### src/rtl/alu_mw_sequencer.sv
// alu_mw_sequencer
//   Command-side initiator for a 16-bit function unit. It accepts an
//   extended-precision ADD/SUB/INC/DEC command and streams operand word pairs
//   in, least significant word first. Each word goes through three states:
//   LOAD (take operands and drive the ALU), EXEC (capture the ALU response),
//   EMIT (hand the result word out). Carry/borrow is chained between words.
//   Final V/C/N/Z flags are registered when the last result word leaves.
//
// Ports
//   CLK, RST_N              clock (rising edge), async active-low reset
//   CMD_VALID/CMD_READY     command handshake; CMD_OP, CMD_WORDS
//   OPD_VALID/OPD_READY     operand handshake; OPD_A, OPD_B (B unused for INC/DEC)
//   RES_VALID/RES_READY     result handshake; RES_G, RES_LAST
//   ALU_S/ALU_CIN/ALU_A/B   registered ALU drive
//   ALU_G/V/C/N/Z           combinational ALU response
//   FLAG_V/C/N/Z            status of the last completed command
//   DONE                    one-cycle pulse when the flags update
//   ERR                     one-cycle pulse on a rejected command
//
// Configuration
//   ALU_SEQ_LEN_CHECK_EN    when defined, CMD_WORDS of 0 or above MAX_WORDS is
//                           rejected with an ERR pulse. When undefined, 0 is
//                           treated as 1, larger counts are clamped and ERR
//                           is tied low.

module alu_mw_sequencer #(
    parameter int  WIDTH     = 16,
    parameter int  MAX_WORDS = 8,
    localparam int CW        = $clog2(MAX_WORDS) + 1
) (
    input  logic             CLK,
    input  logic             RST_N,
    input  logic             CMD_VALID,
    output logic             CMD_READY,
    input  logic [1:0]       CMD_OP,
    input  logic [CW-1:0]    CMD_WORDS,
    input  logic             OPD_VALID,
    output logic             OPD_READY,
    input  logic [WIDTH-1:0] OPD_A,
    input  logic [WIDTH-1:0] OPD_B,
    output logic             RES_VALID,
    input  logic             RES_READY,
    output logic [WIDTH-1:0] RES_G,
    output logic             RES_LAST,
    output logic [2:0]       ALU_S,
    output logic             ALU_CIN,
    output logic [WIDTH-1:0] ALU_A,
    output logic [WIDTH-1:0] ALU_B,
    input  logic [WIDTH-1:0] ALU_G,
    input  logic             ALU_V,
    input  logic             ALU_C,
    input  logic             ALU_N,
    input  logic             ALU_Z,
    output logic             FLAG_V,
    output logic             FLAG_C,
    output logic             FLAG_N,
    output logic             FLAG_Z,
    output logic             DONE,
    output logic             ERR
);

    typedef enum logic [2:0] {ST_IDLE, ST_LOAD, ST_EXEC, ST_EMIT, ST_DONE} state_t;

    localparam logic [1:0] OP_ADD = 2'b00;
    localparam logic [1:0] OP_SUB = 2'b01;
    localparam logic [1:0] OP_INC = 2'b10;
    localparam logic [1:0] OP_DEC = 2'b11;

    state_t            state_q, state_d;
    logic [1:0]        op_q, op_d;
    logic [CW-1:0]     cnt_q, cnt_d;
    logic [CW-1:0]     idx_q, idx_d;
    logic              carry_q, carry_d;
    logic              z_acc_q, z_acc_d;
    logic              v_last_q, v_last_d;
    logic              n_last_q, n_last_d;
    logic [2:0]        alu_s_q, alu_s_d;
    logic              alu_cin_q, alu_cin_d;
    logic [WIDTH-1:0]  alu_a_q, alu_a_d;
    logic [WIDTH-1:0]  alu_b_q, alu_b_d;
    logic [WIDTH-1:0]  res_g_q, res_g_d;
    logic              flag_v_q, flag_v_d;
    logic              flag_c_q, flag_c_d;
    logic              flag_n_q, flag_n_d;
    logic              flag_z_q, flag_z_d;
    logic              done_q, done_d;
`ifdef ALU_SEQ_LEN_CHECK_EN
    logic              err_q, err_d;
`endif

    logic              last_word;

    assign last_word = (idx_q == (cnt_q - CW'(1)));

    always_comb begin
        state_d   = state_q;
        op_d      = op_q;
        cnt_d     = cnt_q;
        idx_d     = idx_q;
        carry_d   = carry_q;
        z_acc_d   = z_acc_q;
        v_last_d  = v_last_q;
        n_last_d  = n_last_q;
        alu_s_d   = alu_s_q;
        alu_cin_d = alu_cin_q;
        alu_a_d   = alu_a_q;
        alu_b_d   = alu_b_q;
        res_g_d   = res_g_q;
        flag_v_d  = flag_v_q;
        flag_c_d  = flag_c_q;
        flag_n_d  = flag_n_q;
        flag_z_d  = flag_z_q;
        done_d    = 1'b0;
`ifdef ALU_SEQ_LEN_CHECK_EN
        err_d     = 1'b0;
`endif

        case (state_q)
            ST_IDLE: begin
                if (CMD_VALID) begin
                    op_d    = CMD_OP;
                    idx_d   = '0;
                    z_acc_d = 1'b1;
                    // First-word carry-in: SUB needs +1 for two's complement,
                    // INC needs +1 to select IncA; ADD and DEC start at 0.
                    carry_d = (CMD_OP == OP_SUB) || (CMD_OP == OP_INC);
`ifdef ALU_SEQ_LEN_CHECK_EN
                    if ((CMD_WORDS == '0) || (CMD_WORDS > CW'(MAX_WORDS))) begin
                        // Rejected: no operands consumed, flags untouched.
                        err_d   = 1'b1;
                        state_d = ST_DONE;
                    end else begin
                        cnt_d   = CMD_WORDS;
                        state_d = ST_LOAD;
                    end
`else
                    if (CMD_WORDS == '0) begin
                        cnt_d = CW'(1);
                    end else if (CMD_WORDS > CW'(MAX_WORDS)) begin
                        cnt_d = CW'(MAX_WORDS);
                    end else begin
                        cnt_d = CMD_WORDS;
                    end
                    state_d = ST_LOAD;
`endif
                end
            end

            ST_LOAD: begin
                if (OPD_VALID) begin
                    alu_a_d   = OPD_A;
                    alu_b_d   = op_q[1] ? '0 : OPD_B;
                    alu_cin_d = carry_q;
                    case (op_q)
                        OP_ADD:  alu_s_d = 3'b001;
                        OP_SUB:  alu_s_d = 3'b010;
                        OP_INC:  alu_s_d = 3'b000;
                        default: alu_s_d = 3'b011;
                    endcase
                    state_d = ST_EXEC;
                end
            end

            ST_EXEC: begin
                res_g_d  = ALU_G;
                // The ALU reports a borrow on its DecA path, so invert it to
                // keep the chained carry as "no borrow" (CIN=1 selects TranA2).
                carry_d  = (op_q == OP_DEC) ? ~ALU_C : ALU_C;
                z_acc_d  = z_acc_q & ALU_Z;
                v_last_d = ALU_V;
                n_last_d = ALU_N;
                state_d  = ST_EMIT;
            end

            ST_EMIT: begin
                if (RES_READY) begin
                    if (last_word) begin
                        flag_v_d = v_last_q;
                        flag_n_d = n_last_q;
                        flag_z_d = z_acc_q;
                        flag_c_d = carry_q;
                        done_d   = 1'b1;
                        state_d  = ST_DONE;
                    end else begin
                        idx_d   = idx_q + CW'(1);
                        state_d = ST_LOAD;
                    end
                end
            end

            default: begin
                state_d = ST_IDLE;
            end
        endcase
    end

    always_ff @(posedge CLK or negedge RST_N) begin
        if (!RST_N) begin
            state_q   <= ST_IDLE;
            op_q      <= OP_ADD;
            cnt_q     <= '0;
            idx_q     <= '0;
            carry_q   <= 1'b0;
            z_acc_q   <= 1'b1;
            v_last_q  <= 1'b0;
            n_last_q  <= 1'b0;
            alu_s_q   <= 3'b000;
            alu_cin_q <= 1'b0;
            alu_a_q   <= '0;
            alu_b_q   <= '0;
            res_g_q   <= '0;
            flag_v_q  <= 1'b0;
            flag_c_q  <= 1'b0;
            flag_n_q  <= 1'b0;
            flag_z_q  <= 1'b0;
            done_q    <= 1'b0;
`ifdef ALU_SEQ_LEN_CHECK_EN
            err_q     <= 1'b0;
`endif
        end else begin
            state_q   <= state_d;
            op_q      <= op_d;
            cnt_q     <= cnt_d;
            idx_q     <= idx_d;
            carry_q   <= carry_d;
            z_acc_q   <= z_acc_d;
            v_last_q  <= v_last_d;
            n_last_q  <= n_last_d;
            alu_s_q   <= alu_s_d;
            alu_cin_q <= alu_cin_d;
            alu_a_q   <= alu_a_d;
            alu_b_q   <= alu_b_d;
            res_g_q   <= res_g_d;
            flag_v_q  <= flag_v_d;
            flag_c_q  <= flag_c_d;
            flag_n_q  <= flag_n_d;
            flag_z_q  <= flag_z_d;
            done_q    <= done_d;
`ifdef ALU_SEQ_LEN_CHECK_EN
            err_q     <= err_d;
`endif
        end
    end

    assign CMD_READY = (state_q == ST_IDLE);
    assign OPD_READY = (state_q == ST_LOAD);
    assign RES_VALID = (state_q == ST_EMIT);
    assign RES_LAST  = (state_q == ST_EMIT) && last_word;
    assign RES_G     = res_g_q;
    assign ALU_S     = alu_s_q;
    assign ALU_CIN   = alu_cin_q;
    assign ALU_A     = alu_a_q;
    assign ALU_B     = alu_b_q;
    assign FLAG_V    = flag_v_q;
    assign FLAG_C    = flag_c_q;
    assign FLAG_N    = flag_n_q;
    assign FLAG_Z    = flag_z_q;
    assign DONE      = done_q;
`ifdef ALU_SEQ_LEN_CHECK_EN
    assign ERR       = err_q;
`else
    assign ERR       = 1'b0;
`endif

endmodule
### config.mk
export PLATFORM = ihp-sg13g2
export DESIGN_NAME = alu_mw_sequencer
export DESIGN_NICKNAME = d
export VERILOG_FILES = /design/src/rtl/alu_mw_sequencer.sv
export SDC_FILE = /design/constraint.sdc
export NUM_CORES = 1
export LEC_CHECK = 0
export BUFFER_PORTS_ARGS = -buffer_cell sg13g2_buf_2
export CORE_MARGIN = 22
export CORE_UTILIZATION = 45
export DETAILED_ROUTE_END_ITERATION = 8
export PLACE_DENSITY = 0.77
export SLEW_MARGIN = 20
export SYNTH_ARGS = -nofsm -noshare
export SYNTH_HDL_FRONTEND = slang
export SYNTH_SLANG_ARGS = --single-unit
### constraint.sdc
create_clock -name CLK -period 1.2 [get_ports CLK]
set_clock_uncertainty 0.1 [all_clocks]
set_input_delay 0.06 -clock CLK [delete_from_list [all_inputs] [get_ports CLK]]
set_output_delay 0.06 -clock CLK [all_outputs]
set_load 0.05 [all_outputs]
==> impl_results.md, run 1 <==
* Via Count at 2,847
* GPL Wtd Cong at 0.568
* Register Area at 3590 µm²
* I/O pins at 125
* Final setup TNS at -0.687 ns
* # clock sinks at 73
* Synthesized cell area at 5780 µm²
* Cell Rows at 29
* Reg2Reg Capture Point: FLAG_V$_DFFE_PN0P_
* Hpwl dp at 10,200 µm
* Metal2 Resource Use GR at 21.3%
* Root buf cell: buf_4
* Biggest area consumer among synthesized cells: dfrbpq_1
* Layout net count at 575
* WHS Endpoint: ALU_B[5]$_DFFE_PN0P_
* CTS buffer count at 17
* Status: finished with violations
* Setup slack after layout at -0.239 ns
* Fin. Hold Viols at 0
* CTS tree: built
* ANT cells at 0
* Max Fanout on Critical Path at 6
* Drt drc at 0
* RSZ-0062 raised after global routing: yes
* GRT Resource Usage Total at 8.02%
* Fraction of the cycle the final worst path needs at 120%
* Worst-margin pin slew at 0.216 ns
* Post-synth cell types at 30
* Dominant cells by area after synthesis: dfrbpq_1, mux2_1, o21ai_1
* Hold Path Stages at 4
* Critical path data required time at 1.04 ns
* Synth warn at 1
* # H-tree levels at 4
* Initial antenna violation count at 0
* First-pass GRT wire length at 21,100 µm
* Max-fanout violation count at 1
* Most Crowded Layer GR: Metal2
* Critical path's top delay family: simple AND/OR/NAND/NOR gates
* Slowest cell on crit path: dfrbpq_2
* CTS Buffer Depth at 2
* Cell mode on critical path: buf_8
* Crit-path max cell delay at 0.20 ns
* Detailed Route WL at 14,700 µm
* Critical path class: reg2out
* Reg clk slew, reported paths at 0.03 ns
* Number of port buffers at 122
* Remaining global-route overflow at 0
* Max Freq at 695 MHz
* Number of synthesized register bits at 73
* Metal4 GRT Util at 0.0569%
* Drt wl/cell at 28.4 µm
* Seq/Total Area, Yosys at 61.9%
* GRT Metal3 Usage at 11.9%
* Core Region at 12,400 µm²
* Reg2Reg Depth at 7
* Syn_area_per_cell at 21.2 µm²
* Die ar. at 24,700 µm²
* Top_reg_cell synth: dfrbpq_1
* Rel. slew slack at 91.4%
* Power Total at 0.0115 W
* R2R Setup Slk at -0.10 ns
* Area share of the largest cell type after synthesis at 61.9%
* DIE HEIGHT at 157 µm
* Hold Path Origin: OPD_B[5]
* Critical path arrival at 1.28 ns
* R2r startpoint: cnt_q[1]$_DFFE_PN0P_
* Post-route ant nets at 0
* Pre-CTS setup slack at -0.131 ns
* Filler cell count at 536
* Final setup violation count at 9
* Gate Count Post-Synth at 272
* Min Hold Slack at 0.178 ns
* Pre-antenna DRT Iters at 4
* Initial core utilization at 46.7%
* Max rail drop VDD at 18,000 µV
* Worst skew pair latency at 0.33 ns
* DR iter-0 viols at 164
* Post-synth top cells: dfrbpq_1, mux2_1, o21ai_1
* PD cells at 1300 nW/µm²
* Most frequent cell after synthesis: dfrbpq_1
* Crit end category: primary output
* Critical path cell sequence: or2_2 > or4_1 > and3_2 > buf_8 > nor3_2 > buf_8
* Final min period at 1.44 ns
* CP bufs+invs at 2
* Largest net degree at the start of global routing at 17
* Pleak at 305 nW
* Die Span X at 157 µm
* Max Cap Viol at 0
* Number of global-route vias before repair at 2,898
* Failing checks: max-fanout violations, negative setup slack
* Tapcell count at 0
* Multi-input logic area at 2060 µm²
* Layout cell share with drive strength beyond 1 at 33.8%
* DR vias/cell at 5.51
* Area grow syn2layout at 52.1%
* Critical path startpoint category: flop
* Slew Limit Fails at 0
* Worst min path class: in2reg
## sequential cells by signal (all words and copies together), names as in the netlist, 2 cells and up
signal and count:
idx_q 4, ALU_A 16, cnt_q 4, ALU_S 2, RES_G 16, state_q 3, ALU_B 16, op_q 2
## tightest hold or removal path: stages
cell and delay, ns:
dlygate4sd3_1 0.36, buf_2 0.08, nand2b_1 0.04, o21ai_1 0.05
## layout make-up
class,instances,area share (%)
multi-input cells,175,23.4
flip-flops and latches,73,40.8
tie cells,2,0.165
repair buffers,234,30.1
inverters,9,0.619
clock inverters,7,0.433
clock buffers,17,4.46
## cells by family (layout without fill, tap and decap cells)
kind of cell / Yosys count / after routing / share of synthesized area [%]
AOI/OAI and AO/OA: 39 / 39 / 6.50
muxes: 44 / 44 / 13.8
DFF: 73 / 73 / 61.9
other: 1 / 2 / 0.126
buffers and inverters: 23 / 267 / 3.01
and+or+nand+nor: 87 / 87 / 13.4
xor gates and xnor gates: 5 / 5 / 1.26
## how the worst max path moves through the flow
stage / startpoint / to / depth (start not counted)
floorplan: state_q[0]$_DFFE_PN0P_ / FLAG_C$_DFFE_PN0P_ / 6
detailed placement: state_q[1]$_DFFE_PN0P_ / ALU_A[4]$_DFFE_PN0P_ / 7
global placement: cnt_q[0]$_DFFE_PN0P_ / FLAG_V$_DFFE_PN0P_ / 5
global route: cnt_q[1]$_DFFE_PN0P_ / RES_LAST / 6
finish: cnt_q[1]$_DFFE_PN0P_ / RES_LAST / 6
CTS: cnt_q[1]$_DFFE_PN0P_ / RES_LAST / 6
## timing repair
action                                  4_1_cts  5_1_grt
cloned                                        0        0
endpoints found under the hold margin        68        0
endpoints found under the setup margin       15       25
hold buffers                                 64        0
setup buffers                                 5        0
gates resized for setup                      10        8
pin swaps                                     5        2
## where the power goes
group	total, W	switching, W	internal, W
clock network	0.00167	0.000646	0.00102
logic	0.00458	0.00275	0.00183
registers	0.00521	0.000419	0.00479
## stage by stage
step | utilization, % | cell area (µm²) | std cells
floorplan | - | 5810 | 273
global placement | 57.9 | 7160 | 423
detailed placement | 58.0 | 7170 | 424
CTS | 70.8 | 8750 | 517
global route | 71.1 | 8790 | 517
finish | 71.1 | 8790 | 517
## placed cells by master, fill, tap and decap left out, drive strengths merged
cell / n
nand2: 30
and3: 2
nor3: 11
nand4: 3
a21oi: 3
nand2b: 21
inv: 16
nor2: 8
tielo: 2
or4: 3
buf: 187
or3: 1
dlygate4sd3: 64
nand3: 4
a22oi: 2
dfrbpq: 73
a21o: 2
mux2: 44
xor2: 3
o21ai: 30
nor2b: 3
or2: 1
xnor2: 2
a221oi: 2
## metal layers
layer / share of wire [%] / routed length (µm)
Metal5: 0.048 / 7
Metal4: 3.4 / 499
Metal3: 42 / 6110
Metal2: 55 / 8050
Power figures use the tool's default switching activity.
==> run 2, diff against run 1 <==
- ABC_AREA: default -> 1
- CELL_PAD_IN_SITES_DETAIL_PLACEMENT: default -> 1
- CELL_PAD_IN_SITES_GLOBAL_PLACEMENT: default -> 2
- CORE_UTILIZATION: 45 -> 30
- PLACE_DENSITY: 0.77 -> default
- PLACE_DENSITY_LB_ADDON: default -> 0.1
==> run 2 against run 1 <==
  * The flow finishes with violations (negative hold slack, max-fanout violations, negative setup slack)
  * Wire length rose by 4.1%
  * Clock power rose by 77%
  * Count of clock-buffer cells in the layout rose by 7
==> impl_results.md, run 2 <==
* Status: finished with violations
* Failing checks: negative hold slack, max-fanout violations, negative setup slack
* CTS tree: built
* Pleak at 651 nW
* Worst-margin pin slew at 0.253 ns
* Power Total at 0.0127 W
* ANT cells at 0
* Critical path startpoint category: flop
* Worst skew pair latency at 0.29 ns
* Post-synth cell types at 24
* Final min period at 1.27 ns
* R2R Setup Slk at -0.04 ns
* CP bufs+invs at 3
* Max-fanout violation count at 1
* Layout net count at 613
* Leading cell type in the layout, fill and taps excluded: buf_2
* Initial core utilization at 31.1%
* Drt drc at 0
* Critical path class: reg2out
* Max Fanout on Critical Path at 5
* Reg clk slew, reported paths at 0.03 ns
* Min Hold Slack at -0.00718 ns
* Die ar. at 34,000 µm²
* Root buf cell: buf_8
* PD cells at 1370 nW/µm²
* Post-route ant nets at 0
* Synth warn at 1
* Dpl cell area at 7200 µm²
* Critical path's top delay family: simple AND/OR/NAND/NOR gates
* Layout Utilization at 48.5%
* Crit end category: primary output
* Finished Layout Cells at 562
* Syn_area_per_cell at 19.2 µm²
* Initial antenna violation count at 0
* # H-tree levels at 4
* Area share of the largest cell type after synthesis at 60.4%
* Pre-antenna DRT Iters at 4
* Filler cell count at 1,247
* Post-synth top cells: dfrbpq_1, nand2_1, inv_1
* Critical path data required time at 1.04 ns
* Post-route cell area at 9250 µm²
* Max rail drop VDD at 9730 µV
* GRT Resource Usage Total at 6.02%
* Tapcell count at 0
* Most frequent cells in the layout: buf_2, dfrbpq_1, dlygate4sd3_1
* Dominant cells by area after synthesis: dfrbpq_1, mux2_1, nand2_1
* Max Cap Viol at 0
* Detailed Route WL at 15,300 µm
* GPL Wtd Cong at 0.526
* Synthesized cell area at 5920 µm²
* Metal2 wire length at 8490 µm
* Largest net degree at the start of global routing at 17
* Slew Limit Fails at 0
* Final setup violation count at 6
* Seq/Total Area, Yosys at 60.4%
* Number of global-route vias before repair at 3,289
* DIE HEIGHT at 185 µm
* Critical path arrival at 1.11 ns
* Via Count at 2,867
* # clock sinks at 73
* Die Span X at 185 µm
* Slowest cell on crit path: dfrbpq_2
* First-pass GRT wire length at 22,700 µm
* WL Metal4 at 15 µm
* RSZ-0062 raised after global routing: yes
* Biggest area consumer among synthesized cells: dfrbpq_1
* I/O pins at 125
* Cell Rows at 36
* Fin. Hold Viols at 1
* Core Region at 19,100 µm²
* Top_reg_cell synth: dfrbpq_1
* Setup slack after layout at -0.0670 ns
* Register Area at 3590 µm²
* Gate Count Post-Synth at 308
* DR vias/cell at 5.10
* CTS buffer count at 17
* Max Freq at 789 MHz
* Worst min path class: in2reg
* Area grow syn2layout at 56.2%
* Number of synthesized register bits at 73
* Critical path cell sequence: nor2_2 > nand2_2 > nand2_1 > nand2_2 > nor2_2 > nand3_1 > buf_2 > inv_2 > buf_8
* Layout cell share with drive strength beyond 1 at 35.2%
* Crit-path max cell delay at 0.21 ns
* Most frequent cell after synthesis: dfrbpq_1
* Final setup TNS at -0.229 ns
* Routed Metal3 length at 6760 µm
* Number of port buffers at 122
* Fraction of the cycle the final worst path needs at 106%
* DR iter-0 viols at 92
* Hpwl dp at 11,200 µm
* Multi-input logic area at 2000 µm²
* Cells after DPL at 457
* CTS Buffer Depth at 2
* Drt wl/cell at 27.2 µm
* Rel. slew slack at 89.9%
* Remaining global-route overflow at 0
-- run 2: final timing paths --
kind	startpoint	to	cells past startpoint
worst max-delay path	cnt_q[1]$_DFFE_PN0P_	RES_LAST	9
worst min-delay path	ALU_C	carry_q$_DFFE_PN0P_	4
worst max register to register	cnt_q[1]$_DFFE_PN0P_	FLAG_V$_DFFE_PN0P_	11
worst min register to register	FLAG_Z$_DFFE_PN0P_	FLAG_Z$_DFFE_PN0P_	2
max in group asynchronous	RST_N	ALU_B[5]$_DFFE_PN0P_	4
min in group asynchronous	RST_N	state_q[0]$_DFFE_PN0P_	2
-- run 2: cells by family (layout without fill, tap and decap cells) --
kind of cell	Yosys count	count (layout)	share of synthesized area, %
buffers and inverters	51	304	6.65
XOR/XNOR	8	8	1.96
flip-flops	73	73	60.4
AND/OR/NAND/NOR	104	104	14.7
other	1	2	0.123
multiplexers	34	34	10.4
AO/OA/AOI/OAI	37	37	5.76
-- run 2: what timing repair did --
action                                  in CTS  in global routing
endpoints found under the setup margin       2                 18
hold buffers                                60                  0
setup buffers                               11                  5
pin swaps                                    7                  7
gates resized for setup                     13                 21
endpoints found under the hold margin       65                  0
-- run 2: layer usage --
metal,GRT usage [%],up-vias,share of wire (%)
Metal5,0,-,0
Metal4,0,0,0.098
Metal3,9.66,3,44
Metal2,15.0,1303,56
Metal1,-,1561,-
-- run 2: layout make-up --
class / instances / area share [%]
repair buffers: 234 / 28.0
tie cells: 2 / 0.157
inverters: 39 / 2.39
clock inverters: 7 / 0.412
clock buffers: 24 / 8.65
flip-flops and latches: 73 / 38.8
multi-input cells: 183 / 21.6
-- run 2: where the power goes --
part           total [W]  internal (W)  switching [W]
Clock            0.00295       0.00207       0.000870
Sequential       0.00515       0.00477       0.000376
Combinational    0.00459       0.00172        0.00287
-- run 2: worst register-to-register path: stages, from the launching register on --
cell	delay (ns)
dfrbpq_2	0.21
nor2_2	0.09
xnor2_1	0.10
buf_1	0.08
buf_2	0.07
nand2_2	0.03
nand2_2	0.05
nor2_2	0.08
nand3_1	0.12
buf_4	0.12
nand2_2	0.04
nand2_2	0.04
-- run 2: stage by stage --
| step | setup WS, ns | hold slack [ns] |
|---|---|---|
| floorplan | -0.0473 | 0.0570 |
| global placement | 0.0116 | 0.133 |
| detailed placement | 0.000504 | 0.135 |
| CTS | -0.0667 | 0.00364 |
| global route | -0.170 | 0.000142 |
| finish | -0.0670 | -0.00718 |
==> run 3, diff against run 2 <==
- CTS_BUF_LIST: default -> sg13g2_buf_8
==> run 3 against run 2 <==
  * Register-to-register slack better by 0.05 ns
  * Cell count down 0.71%
  * Clock power down 40%
  * Utilization is 2.1 points lower
  * Maximum frequency is 3.7% higher
  * Critical path type unchanged
  * The run ends with max-fanout violations, negative setup slack unresolved
  * Worst setup slack better by 0.045 ns
==> impl_results.md, run 3 (synthesis results as in run 2) <==
* Status: finished with violations
* Failing checks: max-fanout violations, negative setup slack
* # H-tree levels at 4
* DR vias/cell at 5.22
* GRT Resource Usage Total at 5.99%
* Root buf cell: buf_8
* Final setup TNS at -0.0216 ns
* Hpwl dp at 11,200 µm
* Filler cell count at 1,286
* Cell mode on critical path: nand2_1
* Drt wl/cell at 27.0 µm
* Detailed Route WL at 15,100 µm
* Die ar. at 34,000 µm²
* Tapcell count at 0
* Pre-antenna DRT Iters at 4
* Rel. slew slack at 89.9%
* First-pass GRT wire length at 22,500 µm
* Critical path class: reg2out
* Routed Metal3 length at 6740 µm
* Worst skew pair latency at 0.23 ns
* Final min period at 1.22 ns
* Worst-margin pin slew at 0.252 ns
* Post-route cell area at 8860 µm²
* Max rail drop VDD at 9690 µV
* R2R Setup Slk at 0.01 ns
* DIE HEIGHT at 185 µm
* Fin. Hold Viols at 0
* RSZ-0062 raised after global routing: yes
* Dpl cell area at 7200 µm²
* Initial antenna violation count at 0
* CTS Buffer Depth at 2
* Min Hold Slack at 0.0618 ns
* Largest net degree at the start of global routing at 17
* Crit-path max cell delay at 0.21 ns
* Die Span X at 185 µm
* Area grow syn2layout at 49.6%
* Pleak at 663 nW
* Core Region at 19,100 µm²
* Critical path data required time at 1.04 ns
* Critical path startpoint category: flop
* Cell Rows at 36
* Critical path cell sequence: nor2_2 > xnor2_1 > nand2_1 > nand2_1 > nand3_1 > buf_2 > inv_2 > buf_8
* Remaining global-route overflow at 0
* PD cells at 1300 nW/µm²
* Max Freq at 819 MHz
* Most frequent cells in the layout: buf_2, dfrbpq_1, dlygate4sd3_1
* Fraction of the cycle the final worst path needs at 102%
* Leading cell type in the layout, fill and taps excluded: buf_2
* Drt drc at 0
* Reg clk slew, reported paths at 0.03 ns
* Critical path arrival at 1.06 ns
* I/O pins at 125
* CTS tree: built
* Via Count at 2,910
* Max Fanout on Critical Path at 5
* Max Cap Viol at 0
* Setup slack after layout at -0.0216 ns
* Slowest cell on crit path: dfrbpq_2
* Layout net count at 609
* DR iter-0 viols at 88
* Post-route ant nets at 0
* Slew Limit Fails at 0
* Metal2 wire length at 8280 µm
* Worst min path class: in2reg
* Max-fanout violation count at 1
* Initial core utilization at 31.1%
* Final setup violation count at 1
* Number of port buffers at 122
* # clock sinks at 73
* ANT cells at 0
* GPL Wtd Cong at 0.526
* Layout cell share with drive strength beyond 1 at 33.9%
* Number of global-route vias before repair at 3,236
* Crit end category: primary output
* CTS buffer count at 17
* WL Metal4 at 59 µm
run 3: metrics by stage:
step                      setup slack, ns  power [W]  std cells  util [%]
after CTS                         -0.0470     0.0114        553      45.8
after global routing               -0.162     0.0121        558      46.4
after global placement             0.0116    0.00941        457      37.8
final                             -0.0216     0.0115        558      46.4
after floorplan                   -0.0473    0.00816        309         -
after detailed placement         0.000504    0.00945        457      37.8
run 3: layout make-up:
| type | instances | area [µm²] | area share [%] |
|---|---|---|---|
| tie | 2 | 14.5 | 0.164 |
| timing repair buffer | 230 | 2580 | 29.1 |
| clock buffer | 17 | 401 | 4.53 |
| clock inverter | 14 | 76.2 | 0.860 |
| inverter | 39 | 220 | 2.48 |
| sequential | 73 | 3590 | 40.5 |
| multi-input combinational | 183 | 1980 | 22.3 |
run 3: layer usage:
| metal | track usage [%] | share of wire, % |
|---|---|---|
| Metal3 | 9.65 | 45 |
| Metal4 | 0 | 0.39 |
| Metal5 | 0 | 0.033 |
| Metal2 | 14.9 | 55 |
run 3: report_power, final:
group | total (W) | internal, W | switching, W
clock | 0.00178 | 0.00107 | 0.000719
sequential | 0.00514 | 0.00477 | 0.000369
combinational | 0.00456 | 0.00172 | 0.00283
total | 0.0115 | 0.00756 | 0.00392
run 3: worst max-delay path: cells and delay by family, from the launching register on:
family	cells	cell delay, ns
xor+xnor	1	0.13
buf+inv	3	0.22
flops	1	0.21
simple gates	4	0.28
run 3: final timing paths:
kind,from,cells after the start,to
setup / recovery,cnt_q[1]$_DFFE_PN0P_,8,RES_LAST
hold / removal,ALU_C,4,carry_q$_DFFE_PN0P_
setup reg to reg,cnt_q[1]$_DFFE_PN0P_,10,FLAG_C$_DFFE_PN0P_
hold reg to reg,FLAG_Z$_DFFE_PN0P_,2,FLAG_Z$_DFFE_PN0P_
max in group asynchronous,RST_N,4,ALU_A[10]$_DFFE_PN0P_
min in group asynchronous,RST_N,2,state_q[0]$_DFFE_PN0P_
run 3: what timing repair did:
item / CTS / global route
setup buffers: 5 / 5
pin swaps: 2 / 7
setup endpoints to repair: 3 / 32
resized for setup: 9 / 18
hold endpoints to repair: 64 / 0
hold buffers: 60 / 0
